==> config.mk <==
export PLATFORM = ihp-sg13g2
export DESIGN_NAME = scnn_decompress_ips_flat
export DESIGN_NICKNAME = d
export VERILOG_FILES = /design/src/rtl/scnn_decompress_ips_pkg.sv /design/src/rtl/scnn_decompress_ips_if.sv /design/src/rtl/scnn_decompress_ips.sv /design/src/flat_wrapper.sv
export SDC_FILE = /design/constraint.sdc
export NUM_CORES = 1
export LEC_CHECK = 0
export ABC_AREA = 1
export BUFFER_PORTS_ARGS = -buffer_cell sg13g2_buf_2
export CORE_ASPECT_RATIO = 0.6
export CORE_UTILIZATION = 50
export CTS_BUF_LIST = sg13g2_buf_4 sg13g2_buf_8
export CTS_CLUSTER_SIZE = 8
export DETAILED_ROUTE_END_ITERATION = 10
export PLACE_DENSITY = 0.82
export RECOVER_POWER = 25
export SYNTH_ARGS = -nofsm -noshare
export SYNTH_HDL_FRONTEND = slang
export SYNTH_SLANG_ARGS = --single-unit
==> constraint.sdc <==
create_clock -name clk -period 1.9 [get_ports clk]
set_input_delay 0.095 -clock clk [delete_from_list [all_inputs] [get_ports clk]]
set_output_delay 0.095 -clock clk [all_outputs]
set_load 0.01 [all_outputs]
==> src/rtl/scnn_decompress_ips_pkg.sv <==
`default_nettype none
// ============================================================================
// scnn_pkg : shared types and constants for the SCNN activation decompressor
// Revision : 1.0
// ============================================================================
package scnn_pkg;

  localparam int unsigned SCNN_N  = 16;
  localparam int unsigned SCNN_DW = 16;
  localparam int unsigned SCNN_IW = 5;
  localparam int unsigned SCNN_CW = 5;
  localparam int unsigned SCNN_AW = $clog2(SCNN_N);

  typedef logic [SCNN_DW-1:0] act_t;
  typedef logic [SCNN_IW-1:0] idx_t;
  typedef logic [SCNN_CW-1:0] cnt_t;

  typedef enum logic [1:0] {
    IDLE = 2'd0,
    LOAD = 2'd1,
    DONE = 2'd2
  } dec_state_e;

  // Requests for more pairs than there are dense slots are clamped.
  function automatic cnt_t sat_count(input cnt_t n);
    return (n > cnt_t'(SCNN_N)) ? cnt_t'(SCNN_N) : n;
  endfunction

endpackage
`default_nettype wire

==> src/rtl/scnn_decompress_ips_if.sv <==
`default_nettype none
// ============================================================================
// scnn_decompress_ips_if : compressed-pair input and dense-array output bus
// Revision : 1.0
// ============================================================================
interface scnn_decompress_ips_if;
  import scnn_pkg::*;

  logic                       in_valid;
  logic                       in_ready;
  act_t                       in_data;
  idx_t                       in_idx;
  logic [SCNN_N*SCNN_DW-1:0]  dense_out;
  logic                       out_valid;
  logic                       out_ready;

  modport slave (
    input  in_valid, in_data, in_idx, out_ready,
    output in_ready, dense_out, out_valid
  );

  modport master (
    output in_valid, in_data, in_idx, out_ready,
    input  in_ready, dense_out, out_valid
  );

endinterface
`default_nettype wire

==> src/rtl/scnn_decompress_ips.sv <==
`default_nettype none
// ============================================================================
// scnn_decompress_ips : scatters (value, index) pairs into a zero-filled
//                       16-entry dense buffer and presents it on valid/ready
// Revision : 1.0
// ============================================================================
module scnn_decompress_ips
  import scnn_pkg::*;
(
  input  wire logic                  clk,
  input  wire logic                  rst_n,
  input  wire logic                  start,
  input  wire cnt_t                  num_nz,
  output logic                       busy,
  output logic                       err_idx,
  scnn_decompress_ips_if.slave       bus
);

  dec_state_e state_q, state_d;
  act_t       buf_q [SCNN_N];
  cnt_t       count_q;
  cnt_t       nz_q;
  logic       err_q;

  logic in_hs;
  logic idx_ok;
  logic last_pair;

  assign in_hs     = bus.in_valid && (state_q == LOAD);
  assign idx_ok    = bus.in_idx < idx_t'(SCNN_N);
  assign last_pair = (count_q == nz_q - cnt_t'(1));

  always_ff @(posedge clk or negedge rst_n) begin
    if (!rst_n) state_q <= IDLE;
    else        state_q <= state_d;
  end

  always_comb begin
    state_d = state_q;
    case (state_q)
      IDLE:    if (start) state_d = (num_nz == '0) ? DONE : LOAD;
      LOAD:    if (in_hs && last_pair) state_d = DONE;
      DONE:    if (bus.out_ready) state_d = IDLE;
      default: state_d = IDLE;
    endcase
  end

  always_ff @(posedge clk or negedge rst_n) begin
    if (!rst_n) begin
      for (int i = 0; i < SCNN_N; i++) buf_q[i] <= '0;
      count_q <= '0;
      nz_q    <= '0;
      err_q   <= 1'b0;
    end else begin
      case (state_q)
        IDLE: begin
          if (start) begin
            for (int i = 0; i < SCNN_N; i++) buf_q[i] <= '0;
            count_q <= '0;
            nz_q    <= sat_count(num_nz);
            err_q   <= 1'b0;
          end
        end
        LOAD: begin
          if (in_hs) begin
            // Out-of-range indices are dropped but still consume a pair slot.
            if (idx_ok) buf_q[bus.in_idx[SCNN_AW-1:0]] <= bus.in_data;
            else        err_q <= 1'b1;
            count_q <= count_q + cnt_t'(1);
          end
        end
        default: ;
      endcase
    end
  end

  always_comb begin
    bus.dense_out = '0;
    for (int i = 0; i < SCNN_N; i++) bus.dense_out[i*SCNN_DW +: SCNN_DW] = buf_q[i];
  end

  assign bus.in_ready  = (state_q == LOAD);
  assign bus.out_valid = (state_q == DONE);
  assign busy          = (state_q != IDLE);
  assign err_idx       = err_q;

endmodule
`default_nettype wire
==> src/flat_wrapper.sv <==
// flat-port wrapper written by rule: the top's interface ports become plain ports
module scnn_decompress_ips_flat import scnn_pkg::*;
  (clk, rst_n, start, num_nz, busy, err_idx, bus_in_valid, bus_in_data, bus_in_idx, bus_out_ready, bus_in_ready, bus_dense_out, bus_out_valid);
  scnn_decompress_ips_if bus_i ();
  input  wire logic clk;
  input  wire logic rst_n;
  input  wire logic start;
  input  wire cnt_t num_nz;
  output logic busy;
  output logic err_idx;
  input wire logic [$bits(bus_i.in_valid)-1:0] bus_in_valid;
  input wire logic [$bits(bus_i.in_data)-1:0] bus_in_data;
  input wire logic [$bits(bus_i.in_idx)-1:0] bus_in_idx;
  input wire logic [$bits(bus_i.out_ready)-1:0] bus_out_ready;
  output wire logic [$bits(bus_i.in_ready)-1:0] bus_in_ready;
  output wire logic [$bits(bus_i.dense_out)-1:0] bus_dense_out;
  output wire logic [$bits(bus_i.out_valid)-1:0] bus_out_valid;
  assign bus_i.in_valid = bus_in_valid;
  assign bus_i.in_data = bus_in_data;
  assign bus_i.in_idx = bus_in_idx;
  assign bus_i.out_ready = bus_out_ready;
  assign bus_in_ready = bus_i.in_ready;
  assign bus_dense_out = bus_i.dense_out;
  assign bus_out_valid = bus_i.out_valid;
  scnn_decompress_ips u_core (.clk(clk), .rst_n(rst_n), .start(start), .num_nz(num_nz), .busy(busy), .err_idx(err_idx), .bus(bus_i));
endmodule
==> ihp-sg13g2_excerpts/config.mk <==
# Some lines of ihp-sg13g2/config.mk
# The design's config.mk overrides what is set with ?=.
export DONT_USE_CELLS += \
sg13g2_lgcp_1 \
sg13g2_sighold \
sg13g2_slgcp_1 \
sg13g2_dfrbp_2
export CORE_MARGIN ?= 17.5
export PLACE_DENSITY ?= 0.65
export MIN_ROUTING_LAYER    ?= Metal2
export MAX_ROUTING_LAYER    ?= Metal5
==> ihp-sg13g2_excerpts/tech.lef <==
# Some lines of ihp-sg13g2/lef/sg13g2_tech.lef
LAYER Metal1
  TYPE ROUTING ;
  DIRECTION HORIZONTAL ;
  PITCH 0.42 ;
  WIDTH 0.16 ;
END Metal1
LAYER Metal2
  TYPE ROUTING ;
  DIRECTION VERTICAL ;
  PITCH 0.48 ;
  WIDTH 0.20 ;
END Metal2
LAYER Metal3
  TYPE ROUTING ;
  DIRECTION HORIZONTAL ;
  PITCH 0.42 ;
  WIDTH 0.20 ;
END Metal3
LAYER Metal4
  TYPE ROUTING ;
  DIRECTION VERTICAL ;
  PITCH 0.48 ;
  WIDTH 0.20 ;
END Metal4
LAYER Metal5
  TYPE ROUTING ;
  DIRECTION HORIZONTAL ;
  PITCH 0.42 ;
  WIDTH 0.20 ;
END Metal5
# Some lines of ihp-sg13g2/lef/sg13g2_stdcell.lef
SITE CoreSite
  CLASS CORE ;
  SIZE 0.48 BY 3.78 ;
END CoreSite
==> ihp-sg13g2_excerpts/setRC.tcl <==
# Some lines of ihp-sg13g2/setRC.tcl
# Resistance in kohm and capacitance in pF, per um of wire. Final timing uses extracted values instead.
set_layer_rc -layer Metal2 -resistance 2.53519E-03 -capacitance 1.69121E-04
set_layer_rc -layer Metal3 -resistance 1.54329E-03 -capacitance 1.82832E-04
set_layer_rc -layer Metal4 -resistance 6.31424E-04 -capacitance 1.66454E-04
set_layer_rc -layer Metal5 -resistance 6.84051E-04 -capacitance 8.57431E-05
set_wire_rc -signal -resistance 2.07259E-03 -capacitance 1.73072E-04
set_wire_rc -clock -resistance 2.48603E-03 -capacitance 1.44812E-04
==> ihp-sg13g2_excerpts/cells.lib <==
/* Excerpt of the cell library that the flow read, with its values unchanged. Cells: for some kinds
   of gate, the type with the most instances after synthesis of the first run. Some cells of the
   worst setup path after synthesis of the first run are included. Delay tables are given for some
   arcs of that path, cut to the rows and columns near its slews and loads. Where several tables fit
   an arc's edges, the slowest sets its delay; tables that set no delay on this path are left out.
   Further tables are examples, with their first few index points only. Everything else is left out.
   */
/* ihp-sg13g2/lib/sg13g2_stdcell_typ_1p20V_25C.lib */
library (sg13g2_stdcell_typ_1p20V_25C) {
  delay_model : table_lookup;
  capacitive_load_unit (1,pf);
  leakage_power_unit : "1pW";
  time_unit : "1ns";
  voltage_unit : "1V";
  nom_temperature : 25;
  nom_voltage : 1.2;
  operating_conditions (sg13g2_stdcell_typ_1p20V_25C) {
    process : 1;
    temperature : 25;
    voltage : 1.2;
  }
  power_lut_template (POWER_7x7ds1) {
    variable_1 : input_transition_time;
    variable_2 : total_output_net_capacitance;
  }
  lu_table_template (TIMING_DELAY_7x7ds1) {
    variable_1 : input_net_transition;
    variable_2 : total_output_net_capacitance;
  }
  power_lut_template (passive_POWER_7x1ds1) {
    variable_1 : input_transition_time;
  }
  cell (sg13g2_a21o_1) {
    area : 12.7008;
    pin (X) {
      direction : "output";
      function : "((A1*A2)+B1)";
      timing () {
        related_pin : "B1";
        timing_sense : positive_unate;
        timing_type : combinational;
        when : "(A1 * !A2)";
        cell_fall (TIMING_DELAY_7x7ds1) {
          index_1 ("0.0186, 0.0966, 0.174");
          index_2 ("0.001, 0.0234, 0.039");
          values ( \
            "0.0901402, 0.154753, 0.190701", \
            "0.12255, 0.187535, 0.223801", \
            "0.146158, 0.212662, 0.249121" \
          );
        }
      }
    }
    pin (A1) {
      direction : "input";
      capacitance : 0.00271758;
    }
    pin (A2) {
      direction : "input";
      capacitance : 0.00280734;
    }
    pin (B1) {
      direction : "input";
      capacitance : 0.00263163;
    }
  }
  cell (sg13g2_buf_4) {
    area : 14.5152;
    pin (X) {
      direction : "output";
      function : "A";
      timing () {
        related_pin : "A";
        timing_sense : positive_unate;
        timing_type : combinational;
        cell_fall (TIMING_DELAY_7x7ds1) {
          index_1 ("0.0186, 0.0966");
          index_2 ("0.001, 0.0936");
          values ( \
            "0.0624446, 0.126646", \
            "0.0998451, 0.165055" \
          );
        }
      }
    }
    pin (A) {
      direction : "input";
      capacitance : 0.00370215;
    }
  }
  cell (sg13g2_dfrbpq_1) {
    area : 48.9888;
    cell_leakage_power : 510.516;
    pin (Q) {
      direction : "output";
      function : "IQ";
      timing () {
        related_pin : "CLK";
        timing_sense : non_unate;
        timing_type : rising_edge;
        cell_rise (TIMING_DELAY_7x7ds1) {
          index_1 ("0.0186, 0.0966");
          index_2 ("0.001, 0.0234, 0.039");
          values ( \
            "0.156312, 0.221556, 0.264872", \
            "0.193883, 0.259702, 0.303134" \
          );
        }
      }
    }
    pin (CLK) {
      direction : "input";
      capacitance : 0.00276968;
      internal_power () {
        rise_power (passive_POWER_7x1ds1) {
          index_1 ("0.0186, 0.0966");
          values ( \
            "0.0110468, 0.0106605" \
          );
        }
      }
    }
    pin (D) {
      direction : "input";
      capacitance : 0.00141962;
    }
    pin (RESET_B) {
      direction : "input";
      capacitance : 0.00508666;
    }
    ff (IQ,IQN) {
      clear : "RESET_B'";
      clocked_on : "CLK";
      next_state : "D";
    }
  }
  cell (sg13g2_inv_1) {
    area : 5.4432;
    cell_leakage_power : 63.0032;
    pin (Y) {
      direction : "output";
      function : "!(A)";
    }
    pin (A) {
      direction : "input";
      capacitance : 0.00286745;
    }
  }
  cell (sg13g2_inv_2) {
    area : 7.2576;
    pin (Y) {
      direction : "output";
      function : "!(A)";
      timing () {
        related_pin : "A";
        timing_sense : negative_unate;
        timing_type : combinational;
        cell_fall (TIMING_DELAY_7x7ds1) {
          index_1 ("0.0186, 0.0966");
          index_2 ("0.001, 0.0468, 0.078");
          values ( \
            "0.0173028, 0.0716669, 0.106156", \
            "0.0342181, 0.117249, 0.15504" \
          );
        }
      }
    }
    pin (A) {
      direction : "input";
      capacitance : 0.00567488;
    }
  }
  cell (sg13g2_nand2_1) {
    area : 7.2576;
    cell_leakage_power : 81.2456;
    pin (Y) {
      direction : "output";
      function : "!(A*B)";
    }
    pin (A) {
      direction : "input";
      capacitance : 0.00288593;
    }
    pin (B) {
      direction : "input";
      capacitance : 0.00297812;
    }
  }
  cell (sg13g2_nand2_2) {
    area : 10.8864;
    pin (Y) {
      direction : "output";
      function : "!(A*B)";
      timing () {
        related_pin : "A";
        timing_sense : negative_unate;
        timing_type : combinational;
        cell_fall (TIMING_DELAY_7x7ds1) {
          index_1 ("0.0186, 0.0966");
          index_2 ("0.001, 0.0468");
          values ( \
            "0.027759, 0.128487", \
            "0.0486642, 0.169885" \
          );
        }
      }
    }
    pin (A) {
      direction : "input";
      capacitance : 0.00559162;
    }
    pin (B) {
      direction : "input";
      capacitance : 0.00571313;
    }
  }
  cell (sg13g2_nor2_1) {
    area : 7.2576;
    cell_leakage_power : 82.9235;
    pin (Y) {
      direction : "output";
      function : "!(A+B)";
    }
    pin (A) {
      direction : "input";
      capacitance : 0.00304068;
    }
    pin (B) {
      direction : "input";
      capacitance : 0.00291906;
    }
  }
  cell (sg13g2_nor2_2) {
    area : 10.8864;
    pin (Y) {
      direction : "output";
      function : "!(A+B)";
      timing () {
        related_pin : "B";
        timing_sense : negative_unate;
        timing_type : combinational;
        cell_rise (TIMING_DELAY_7x7ds1) {
          index_1 ("0.0186, 0.0966");
          index_2 ("0.001, 0.0234");
          values ( \
            "0.0310609, 0.0993172", \
            "0.0515849, 0.133242" \
          );
        }
      }
    }
    pin (A) {
      direction : "input";
      capacitance : 0.00580332;
    }
    pin (B) {
      direction : "input";
      capacitance : 0.00560432;
    }
  }
  cell (sg13g2_o21ai_1) {
    area : 9.072;
    cell_leakage_power : 126.64;
    pin (Y) {
      direction : "output";
      function : "!((A1+A2)*B1)";
      timing () {
        related_pin : "B1";
        timing_sense : negative_unate;
        timing_type : combinational;
        when : "(!A1 * A2)";
        cell_fall (TIMING_DELAY_7x7ds1) {
          index_1 ("0.0186, 0.0966");
          index_2 ("0.001, 0.0234, 0.039");
          values ( \
            "0.0305325, 0.125421, 0.189685", \
            "0.0513187, 0.164905, 0.230136" \
          );
        }
      }
      internal_power () {
        related_pin : "B1";
        rise_power (POWER_7x7ds1) {
          index_1 ("0.0186, 0.0966, 0.174");
          index_2 ("0.001, 0.0234, 0.039");
          values ( \
            "0.00172614, 0.00224959, 0.00224182", \
            "0.00156982, 0.00200902, 0.00204874", \
            "0.00172095, 0.00186158, 0.00200056" \
          );
        }
      }
    }
    pin (A1) {
      direction : "input";
      capacitance : 0.00337155;
    }
    pin (A2) {
      direction : "input";
      capacitance : 0.0033406;
    }
    pin (B1) {
      direction : "input";
      capacitance : 0.00320963;
    }
  }
}
Cells and area after synthesis of the first run, for the excerpt's cell types

Cells by type:

| library cell     | count | total area (um^2) |
|---|---|---|
| nand2_1          | 300   | 2177.3 |
| dfrbpq_1         | 269   | 13178.0 |
| o21ai_1          | 265   | 2404.1 |
| inv_1            | 39    | 212.3 |
| nor2_1           | 33    | 239.5 |
| buf_4            | 21    | 304.8 |
| nor2_2           | 17    | 185.1 |
| inv_2            | 14    | 101.6 |
| nand2_2          | 8     | 87.1 |
| a21o_1           | 2     | 25.4 |
| other types (12) | 59    | 667.7 |
| all cells        | 1027  | 19582.8 |

Cell delays on the worst setup path before layout of the first run

Ideal clock, no wire load.

Path type: register to register
Launch clock arrival: 0.0000 ns

Arcs:

| library cell | timing arc | edges      | slew at the input (ns) | load (pF) | cell delay (ns) |
|---|---|---|---|---|---|
| dfrbpq_1     | CLK->Q     | rise->rise | 0.0000                 | 0.0175    | 0.1954 |
| inv_2        | A->Y       | rise->fall | 0.0806                 | 0.0085    | 0.0433 |
| nor2_2       | B->Y       | fall->rise | 0.0297                 | 0.0140    | 0.0748 |
| inv_2        | A->Y       | rise->fall | 0.0780                 | 0.0055    | 0.0376 |
| nor2_2       | B->Y       | fall->rise | 0.0249                 | 0.0174    | 0.0836 |
| nor2_2       | B->Y       | rise->fall | 0.0895                 | 0.0113    | 0.0584 |
| inv_1        | A->Y       | fall->rise | 0.0403                 | 0.0057    | 0.0407 |
| nand2_2      | A->Y       | rise->fall | 0.0353                 | 0.0110    | 0.0552 |
| buf_8        | A->X       | fall->fall | 0.0474                 | 0.0556    | 0.0961 |
| a21o_1       | B1->X      | fall->fall | 0.0369                 | 0.0036    | 0.1051 |
| buf_4        | A->X       | fall->fall | 0.0308                 | 0.0206    | 0.0819 |
| buf_4        | A->X       | fall->fall | 0.0310                 | 0.0284    | 0.0875 |
| nand2_1      | A->Y       | fall->rise | 0.0367                 | 0.0033    | 0.0347 |
| o21ai_1      | B1->Y      | rise->fall | 0.0328                 | 0.0014    | 0.0362 |

Data arrival time: 1.0304 ns
Data required time: 1.7748 ns
Slack: 0.7444 ns

==> metrics.md, run 1 <==
| Metric | Value |
|---|---|
| Status | finished clean |
| Setup_tns | 0 ps |
| Worst slew pin tran | 318 ps |
| DRT Pass-1 Iters | 4 |
| Die X | slightly below 300 µm |
| Number of global-route vias before repair | just over 9000 |
| Core area | roughly 39000 µm² |
| TritonCTS buffer count | 43 |
| Die Area | around 55000 µm² |
| FF+latch count, synth | about 270 |
| Peak VDD IR | 13600 µV |
| Clk_skew | 6.09 ps |
| CTS tree | done |
| Total GRT Usage | 11.6% |
| ANT cells | 0 |
| Nets | approximately 1500 |
| Worst Path Max Fanout | 8 |
| Slew Viols, Final | 0 |
| Final worst-path cycle share | 88.1% |
| Antenna violations before repair | 0 |
| Detailed Place HPWL | around 40 mm |
| H-Tree Depth | 3 |
| Setup Buffers After CTS | 0 |
| CP max stage delay | 230 ps |
| Final Hold Vio Count | 0 |
| CTS sink cnt | 269 |
| Antenna Nets Post-Route | 0 |
| Global-route wire length before repair | ~74 mm |
| Final wirelength | approximately 50 mm |
| Distinct cells, synth | 22 |
| Post-Synthesis Cells | 1027 |
| Tap cells | 0 |
| Final setup violating endpoints | 0 |
| Syn Nets | 1058 |
| DR WL/cell | 34.0 µm |
| Critical path's top delay family | buffers and inverters |
| Worst EP required | 2040 ps |
| Vias per cell | approximately 6 |
| GP Congestion | 0.573 |
| Clock slew at reported path FFs | 30 ps |
| Most frequent cells in the layout | 300 x nand2_1, 269 x dfrbpq_1, 265 x o21ai_1 |
| RSZ-0062 raised after global routing | false |
| CP Launch Type | register |
| # IOs | 291 |
| Area delta synth->final | 22.0% |
| Reg2reg setup slack | 230 ps |
| YS warnings | 1 |
| Lkg Pwr | 1.06 µW |
| Register area share after synthesis | between 60 and 70% |
| Clock Latency Late Sink | 280 ps |
| Cell Rows | 40 |
| Crit. End Element | register |
| Syn avg cell area | 19.1 µm² |
| Worst slew margin | 87.3% |
| Die H | about 190 µm |
| Max frequency | ~600 MHz |
| Share of layout cells above drive strength 1 | 24.8% |
| Most common cell on crit path | nor2_2 |
| PD cells | 626 nW/µm² |
| Critical path class | reg -> reg |
| Commonest non-fill, non-tap cell in the layout | nand2_1 |
| Worst EP arrival | 1820 ps |
| Post-route DRC | 0 |
| Count of buffer and inverter cells on the critical path | 6 |
| Max-cap viol count | 0 |
| Clk buf depth | 3 |
| Total global routing overflow | 0 |
| Pin count of the biggest net entering global routing | 9 |
| Filler cells | 1954 |
| Minimum clock period | ~1700 ps |
| Initial DRC count | 496 |
| Chain of cells forming the critical path | inv_2 -> nor2_2 -> inv_2 -> nor2_2 -> nor2_2 -> inv_1 -> nand2_2 -> buf_2 -> buf_1 -> nor2_1 -> inv_1 -> o21ai_1 |
| Number of port buffers | 290 |
| Worst hold-check path type | in -> reg |
| Initial core utilization | 50.8% |
| Final Core Density | roughly three fifths |
| Cell area after synthesis | roughly 20000 µm² |
| Clk Tree Root Cell | buf_8 |
| Max-fanout violation count | 0 |
| Via count | approximately 9000 |
| Slowest cell on crit path | dfrbpq_1 |
## worst paths after layout
path / startpoint / to / cells after the start
max reg2reg: u_core.state_q[0] / u_core.bus.dense_out[39] / 12
min: bus_in_idx[4] / u_core.err_idx / 3
max in group asynchronous: rst_n / u_core.bus.dense_out[150] / 4
min reg2reg: u_core.bus.dense_out[97] / u_core.bus.dense_out[97] / 2
min in group asynchronous: rst_n / u_core.bus.dense_out[252] / 1
max: u_core.state_q[0] / u_core.bus.dense_out[39] / 12
## through the flow
| step | worst slack, ps | hold WS (ps) | total power [µW] | cells | instance area, µm² |
|---|---|---|---|---|---|
| after floorplan | 744 | 192 | 10400 | 1027 | 19600 |
| after global placement | 364 | 277 | 11600 | 1414 | 22700 |
| after detailed placement | 265 | 280 | 11700 | 1414 | 22700 |
| after CTS | 249 | 28.1 | 15000 | 1468 | 24000 |
| after global routing | 111 | 38.5 | 15500 | 1468 | 23900 |
| final | 225 | 49.8 | 15000 | 1468 | 23900 |
## area by class of cell
cell class	instances	area (µm²)	share of cell area (%)
inverter	54	332	1.39
timing repair buffer	434	3660	15.3
sequential	269	13200	55.2
multi-input combinational	661	5540	23.2
clock buffer	50	1180	4.94
## state kept, by name, summed over array words and instances (netlist names)
| register | flops |
|---|---|
| u_core.state_q | 2 |
| u_core.bus.dense_out | 256 |
| u_core.count_q | 5 |
| u_core.nz_q | 5 |
| u_core.err_idx | 1 |
## cells by family (layout without fill, tap and decap cells)
logic type | Yosys count | count (layout) | share of synthesized area [%]
xor+xnor | 4 | 4 | 0.296
compound gates | 288 | 288 | 13.8
buf+inv | 97 | 538 | 4.40
flops | 269 | 269 | 67.3
simple gates | 369 | 369 | 14.2
## what timing repair did
| item | 4_1_cts | 5_1_grt |
|---|---|---|
| gates resized for setup | 0 | 0 |
| hold buffers | 4 | 0 |
| hold endpoints to repair | 4 | 0 |
| setup endpoints to repair | 0 | 0 |
## cell usage after synthesis (all sizes together)
cell type / instances / area [µm²]
nand2: 308 / 2260
o21ai: 265 / 2400
nor3: 4 / 36.3
xnor2: 3 / 43.5
xor2: 1 / 14.5
dfrbpq: 269 / 13200
buf: 43 / 530
a21oi: 21 / 267
a21o: 2 / 25.4
inv: 54 / 332
nor2: 50 / 425
nand2b: 1 / 9.07
nor2b: 2 / 18.1
nand3: 4 / 36.3
## tightest hold or removal path: stages
cell and delay (ps):
buf_2 80, a21oi_1 80, nor2_1 30
## metal layers
layer | track usage (%) | routed length, µm
Metal4 | 0.228 | 1260
Metal2 | 27.4 | 25200
Metal5 | 0 | 66
Metal3 | 19.8 | 23300
## where the power goes
part	internal [µW]	switching, µW
registers	8670	306
logic	806	1810
clock network	1940	1410
total	11400	3540
(Power assumes the default switching activity.)
==> inputs of run 2 (changes only) <==
--- a/config.mk
+++ b/config.mk
@@ -13,7 +13,7 @@
 export CTS_CLUSTER_SIZE = 8
 export DETAILED_ROUTE_END_ITERATION = 10
 export PLACE_DENSITY = 0.82
-export RECOVER_POWER = 25
+export RECOVER_POWER = 100
 export SYNTH_ARGS = -nofsm -noshare
 export SYNTH_HDL_FRONTEND = slang
 export SYNTH_SLANG_ARGS = --single-unit
==> metrics.md, run 2 (synthesized netlist as in run 1, its figures left out) <==
| Metric | Value |
|---|---|
| Status | finished clean |
| Worst hold-check path type | in -> reg |
| CTS sink cnt | 269 (unchanged) |
| Worst EP required | 2040 ps (about the same) |
| # IOs | 291 (unchanged) |
| Crit. End Element | register |
| Placed Cells | 1414 (unchanged) |
| Lkg Pwr | 1.05 µW (-0.62%) |
| Max reg flops | 256 (unchanged) |
| Antenna violations before repair | 0 (unchanged) |
| Critical path depth | 12 (unchanged) |
| Power share of the clock group | 22.6% (+0.2 points) |
| CTS tree | done |
| Worst Path Max Fanout | 8 (unchanged) |
| DR WL/cell | 33.9 µm (-0.23%) |
| Non-Filler Instances | 1468 (unchanged) |
| Setup Buffers After CTS | 0 (unchanged) |
| Routed wl Metal3 | 23.4 mm (+0.28%) |
| Filler cells | 2086 (+6.8%) |
| Final Hold Vio Count | 0 (unchanged) |
| WHS | 47.8 ps (-2.05 ps) |
| Vias per cell | 6.18 (+0.94%) |
| Critical path's top delay family | buffers and inverters |
| Core area | 38500 µm² (unchanged) |
| Worst slew pin tran | 345 ps (+26.2 ps) |
| Total GRT Usage | 11.6% (unchanged) |
| Pin count of the biggest net entering global routing | 9 (unchanged) |
| CP Launch Type | register |
| Clk buf depth | 3 (unchanged) |
| Reg2reg setup slack | 170 ps (-50 ps) |
| Metal2 wire length | 24.8 mm (-1.6%) |
| Area delta synth->final | 19.5% |
| Die Area | 54700 µm² (unchanged) |
| Post-CTS Hold Buffers | 4 (unchanged) |
| Number of port buffers | 290 (unchanged) |
| Critical path class | reg -> reg |
| Commonest non-fill, non-tap cell in the layout | buf_1 |
| Minimum clock period | 1730 ps (+51.7 ps) |
| Crit path to | u_core.bus.dense_out[139] |
| Total global routing overflow | 0 (unchanged) |
| Die X | 290 µm (unchanged) |
| H-Tree Depth | 3 (unchanged) |
| Nets | 1494 (unchanged) |
| Switching share of power | 23.7% (+0.030 points) |
| Final wirelength | 49.8 mm (-0.23%) |
| Internal power | 11300 µW (-1.0%) |
| PD cells | 633 nW/µm² (+1.1%) |
| Die H | 188 µm (unchanged) |
| CP max stage delay | 220 ps (about the same) |
| Logic gate share of total power | 16.8% (-0.7 points) |
| Count of buffer and inverter cells on the critical path | 6 (unchanged) |
| Global-route wire length before repair | 73.8 mm (unchanged) |
| Number of global-route vias before repair | 9302 (unchanged) |
| Post-route DRC | 0 (unchanged) |
| Final setup violating endpoints | 0 (unchanged) |
| RSZ-0062 raised after global routing | false |
| Slowest cell on crit path | dfrbpq_1 |
| Max-fanout violation count | 0 (unchanged) |
| Cell Rows | 40 (unchanged) |
| Multi-input logic area | 5470 µm² (-1.3%) |
| Max-cap viol count | 0 (unchanged) |
| TritonCTS buffer count | 43 (unchanged) |
| Slew Viols, Final | 0 (unchanged) |
| Final worst-path cycle share | 90.9% (+2.7 points) |
| Worst r2r dst | u_core.bus.dense_out[139] |
| Initial core utilization | 50.8% (unchanged) |
| Worst slew margin | 86.3% (-1.0 points) |
| GP Congestion | 0.573 (unchanged) |
| Cell count of the worst reg-to-reg path | 12 (unchanged) |
| Initial DRC count | 523 (+5.4%) |
| Seq. cell area | 13200 µm² (unchanged) |
| Tap cells | 0 (unchanged) |
| CTS resizes | 0 (unchanged) |
| Psw | 3510 µW (-0.85%) |
| Pwr Total | 14800 µW (-0.98%) |
| Sequential share of power | 60.6% (+0.5 points) |
| Antenna Nets Post-Route | 0 (unchanged) |
| Clk Tree Root Cell | buf_8 |
| Reg2reg start | u_core.state_q[0] |
| Chain of cells forming the critical path | inv_2 -> nor2_2 -> inv_2 -> nor2_2 -> nor2_1 -> inv_1 -> nand2_2 -> buf_2 -> inv_8 -> nand2_1 -> buf_1 -> o21ai_1 |
| Metal4 WL | 1.48 mm (+18%) |
| DP Area | 22700 µm² (unchanged) |
| Worst EP arrival | 1870 ps (+50 ps) |
| Most frequent cells in the layout | 398 x buf_1, 302 x nand2_1, 269 x dfrbpq_1 |
| Clock Latency Late Sink | 280 ps (about the same) |
| Detailed Place HPWL | 39.6 mm (unchanged) |
| Share of layout cells above drive strength 1 | 7.90% (-17 points) |
| Critical Path Source | u_core.state_q[0] |
| Setup_tns | 0 ps (unchanged) |
| ANT cells | 0 (unchanged) |
| DRT Pass-1 Iters | 4 (unchanged) |
| Via count | 9066 (+0.94%) |
| Design Area, Final | 23400 µm² (-2.1%) |
| Peak VDD IR | 17400 µV (+28%) |
| Max frequency | 579 MHz (-3.0%) |
| Clock slew at reported path FFs | 30 ps (about the same) |
| Clk_skew | 7.32 ps (+1.23 ps) |
-- run 2: worst min-delay path by stage --
stage	startpoint	end	slack [ps]	cells past startpoint
floorplan	rst_n	u_core.bus.dense_out[0]	190	0
global placement	u_core.bus.dense_out[65]	u_core.bus.dense_out[65]	280	2
detailed placement	u_core.bus.dense_out[131]	u_core.bus.dense_out[131]	280	2
CTS	bus_in_idx[4]	u_core.err_idx	30	3
global route	bus_out_ready	u_core.state_q[1]	40	4
finish	bus_in_idx[4]	u_core.err_idx	50	3
-- run 2: cell type report --
cell class	count	area share [%]
Sequential cell	269	56.3
Inverter	54	1.40
Clock buffer	50	5.04
Multi-Input combinational cell	661	23.4
Timing Repair Buffer	434	13.9
-- run 2: power by group through the flow --
| stage | Sequential (µW) | Clock (µW) | Combinational (µW) |
|---|---|---|---|
| 6_report | 8970 | 3350 | 2490 |
| 5_1_grt | 9010 | 3550 | 2740 |
| 4_1_cts | 8980 | 3350 | 2630 |
| 3_5_place_dp | 9050 | 0 | 2620 |
| 3_3_place_gp | 9050 | 0 | 2560 |
| 2_1_floorplan | 9090 | 0 | 1300 |
-- run 2: through the flow --
step | util, % | setup slack [ps]
2_1_floorplan | - | 744
4_1_cts | 62.2 | 249
3_5_place_dp | 58.9 | 265
3_3_place_gp | 58.9 | 364
5_1_grt | 60.7 | 69.0
6_report | 60.7 | 173
-- run 2: worst min-delay path, delay by kind of cell --
| family | cells | cell delay (ps) |
|---|---|---|
| and+or+nand+nor | 1 | 30 |
| AOI/OAI and AO/OA | 1 | 80 |
| buffers and inverters | 1 | 80 |
-- run 2: routing by layer --
layer,share of wire (%),track usage (%)
Metal4,3.0,0.228
Metal3,47,19.8
Metal5,0.11,0
Metal2,50,27.4
==> inputs of run 3 (changes only) <==
--- a/config.mk
+++ b/config.mk
@@ -8,11 +8,11 @@
 export ABC_AREA = 1
 export BUFFER_PORTS_ARGS = -buffer_cell sg13g2_buf_2
 export CORE_ASPECT_RATIO = 0.6
-export CORE_UTILIZATION = 50
+export CORE_UTILIZATION = 35
 export CTS_BUF_LIST = sg13g2_buf_4 sg13g2_buf_8
 export CTS_CLUSTER_SIZE = 8
 export DETAILED_ROUTE_END_ITERATION = 10
-export PLACE_DENSITY = 0.82
+export PLACE_DENSITY = 0.61
 export RECOVER_POWER = 100
 export SYNTH_ARGS = -nofsm -noshare
 export SYNTH_HDL_FRONTEND = slang
==> metrics.md, run 3 (synthesized netlist as in run 1, its figures left out) <==
| Metric | Value |
|---|---|
| Area delta synth->final | 19.6% |
| Crit path to | u_core.bus.dense_out[247] |
| Max reg flops | 256 (unchanged) |
| Post-CTS Hold Buffers | 4 (unchanged) |
| CTS resizes | 0 (unchanged) |
| Cell count of the worst reg-to-reg path | 11 (-1) |
| Worst EP required | 2060 ps (+20 ps) |
| Reg2reg setup slack | 240 ps (+60 ps) |
| CP Launch Type | register |
| Commonest non-fill, non-tap cell in the layout | buf_1 |
| Share of layout cells above drive strength 1 | 7.33% (-0.57 points) |
| Setup_tns | 0 ps (unchanged) |
| Worst slew margin | 85.6% (-0.64 points) |
| CTS sink cnt | 269 (unchanged) |
| Metal3 Use GR | 16.8% (-2.9 points) |
| Worst hold-check path type | in -> reg |
| Status | finished clean |
| Antenna Nets Post-Route | 0 (unchanged) |
| Final Hold Vio Count | 0 (unchanged) |
| Nets | 1499 (+0.33%) |
| DP Area | 22800 µm² (+0.26%) |
| Critical Path Source | u_core.state_q[0] |
| Metal2 usage in global routing | 21.2% (-6.2 points) |
| DRT Pass-1 Iters | 4 (unchanged) |
| Worst slew pin tran | 361 ps (+16.1 ps) |
| Design Area, Final | 23400 µm² (+0.11%) |
| Worst r2r dst | u_core.bus.dense_out[247] |
| Worst Path Max Fanout | 8 (unchanged) |
| Number of global-route vias before repair | 9567 (+2.8%) |
| Peak VDD IR | 8320 µV (-52%) |
| Final wirelength | 54.5 mm (+9.4%) |
| Clk Tree Root Cell | buf_8 |
| TritonCTS buffer count | 43 (unchanged) |
| Number of port buffers | 290 (unchanged) |
| Tap cells | 0 (unchanged) |
| ANT cells | 0 (unchanged) |
| Initial DRC count | 449 (-14%) |
| Max frequency | 602 MHz (+3.9%) |
| Clock Latency Late Sink | 290 ps (about the same) |
| Core area | 55300 µm² (+44%) |
| Most frequent cells in the layout | 402 x buf_1, 300 x nand2_1, 269 x dfrbpq_1 |
| Cell Rows | 48 (+20%) |
| Final setup violating endpoints | 0 (unchanged) |
| Total global routing overflow | 0 (unchanged) |
| Reg2reg start | u_core.state_q[0] |
| Die X | 340 µm (+17%) |
| GP Congestion | 0.565 (-1.4%) |
| Die H | 218 µm (+16%) |
| Initial core utilization | 35.4% (-15 points) |
| Max-cap viol count | 0 (unchanged) |
| Critical path class | reg -> reg |
| Worst EP arrival | 1820 ps (-50 ps) |
| # IOs | 291 (unchanged) |
| Antenna violations before repair | 0 (unchanged) |
| RSZ-0062 raised after global routing | false |
| H-Tree Depth | 3 (unchanged) |
| Clk_skew | 12.0 ps (+4.69 ps) |
| Max-fanout violation count | 0 (unchanged) |
| CTS tree | done |
| Die Area | 74300 µm² (+36%) |
| Setup Buffers After CTS | 0 (unchanged) |
| PD cells | 637 nW/µm² (+0.60%) |
| Via count | 8922 (-1.6%) |
| WHS | 36.5 ps (-11.3 ps) |
| Clock slew at reported path FFs | 40 ps (about the same) |
| Vias per cell | 6.06 (-1.9%) |
| Global-route wire length before repair | 79.0 mm (+7.1%) |
| Slew Viols, Final | 0 (unchanged) |
| Clk buf depth | 3 (unchanged) |
| Post-route DRC | 0 (unchanged) |
| Pin count of the biggest net entering global routing | 9 (unchanged) |
| Minimum clock period | 1660 ps (-64.9 ps) |
| Crit. End Element | register |
| Layer with the highest usage | Metal2 |
| DR WL/cell | 37.0 µm (+9.1%) |
| Lkg Pwr | 2.09 µW (+98%) |
| Total GRT Usage | 9.43% (-2.2 points) |
| Metal4 Resource Use GR | 0.156% (-0.073 points) |
| Final worst-path cycle share | 87.5% (-3.4 points) |
| Detailed Place HPWL | 43.2 mm (+8.9%) |
-- run 3: metrics by stage --
step	instances	total power (µW)	util, %	setup WS (ps)
floorplan	1027	10400	-	744
global route	1473	15500	42.4	51.3
global placement	1419	11700	41.2	290
CTS	1473	15100	43.4	236
detailed placement	1419	11800	41.2	248
finish	1473	14900	42.4	238
-- run 3: how the worst min path moves through the flow --
stage,slack [ps],endpoint,cells past startpoint,startpoint
2_1_floorplan,190,u_core.bus.dense_out[0],0,rst_n
3_3_place_gp,280,u_core.nz_q[2],3,num_nz[2]
3_5_place_dp,280,u_core.bus.dense_out[250],2,u_core.bus.dense_out[250]
4_1_cts,8,u_core.state_q[1],4,bus_out_ready
5_1_grt,7,u_core.state_q[1],4,bus_out_ready
6_report,40,u_core.state_q[1],4,bus_out_ready
-- run 3: routing by layer --
| layer | part of all wire [%] | up-vias | wire length [µm] |
|---|---|---|---|
| Metal1 | - | 4492 | - |
| Metal2 | 48 | 4304 | 26400 |
| Metal3 | 49 | 124 | 26900 |
| Metal4 | 2.1 | 2 | 1140 |
| Metal5 | 0.092 | - | 50 |
-- run 3: power breakdown --
group	total (µW)	internal [µW]	switching [µW]
clock	3420	1940	1480
combinational	2510	692	1810
sequential	8980	8670	309
total	14900	11300	3610
-- run 3: cell type report --
class	count	area [µm²]
clock buffer	50	1180
multi-input combinational	661	5460
fill	3448	31900
sequential	269	13200
timing repair buffer	439	3290
inverter	54	314
-- run 3: worst max-delay path, cell delays in order (launching register included) --
cell	delay [ps]
dfrbpq_1	210
inv_1	60
nor2_2	110
inv_1	50
nor2_1	160
inv_2	80
nor2_2	180
buf_4	180
a21oi_1	200
buf_1	190
nand2_1	60
o21ai_1	50
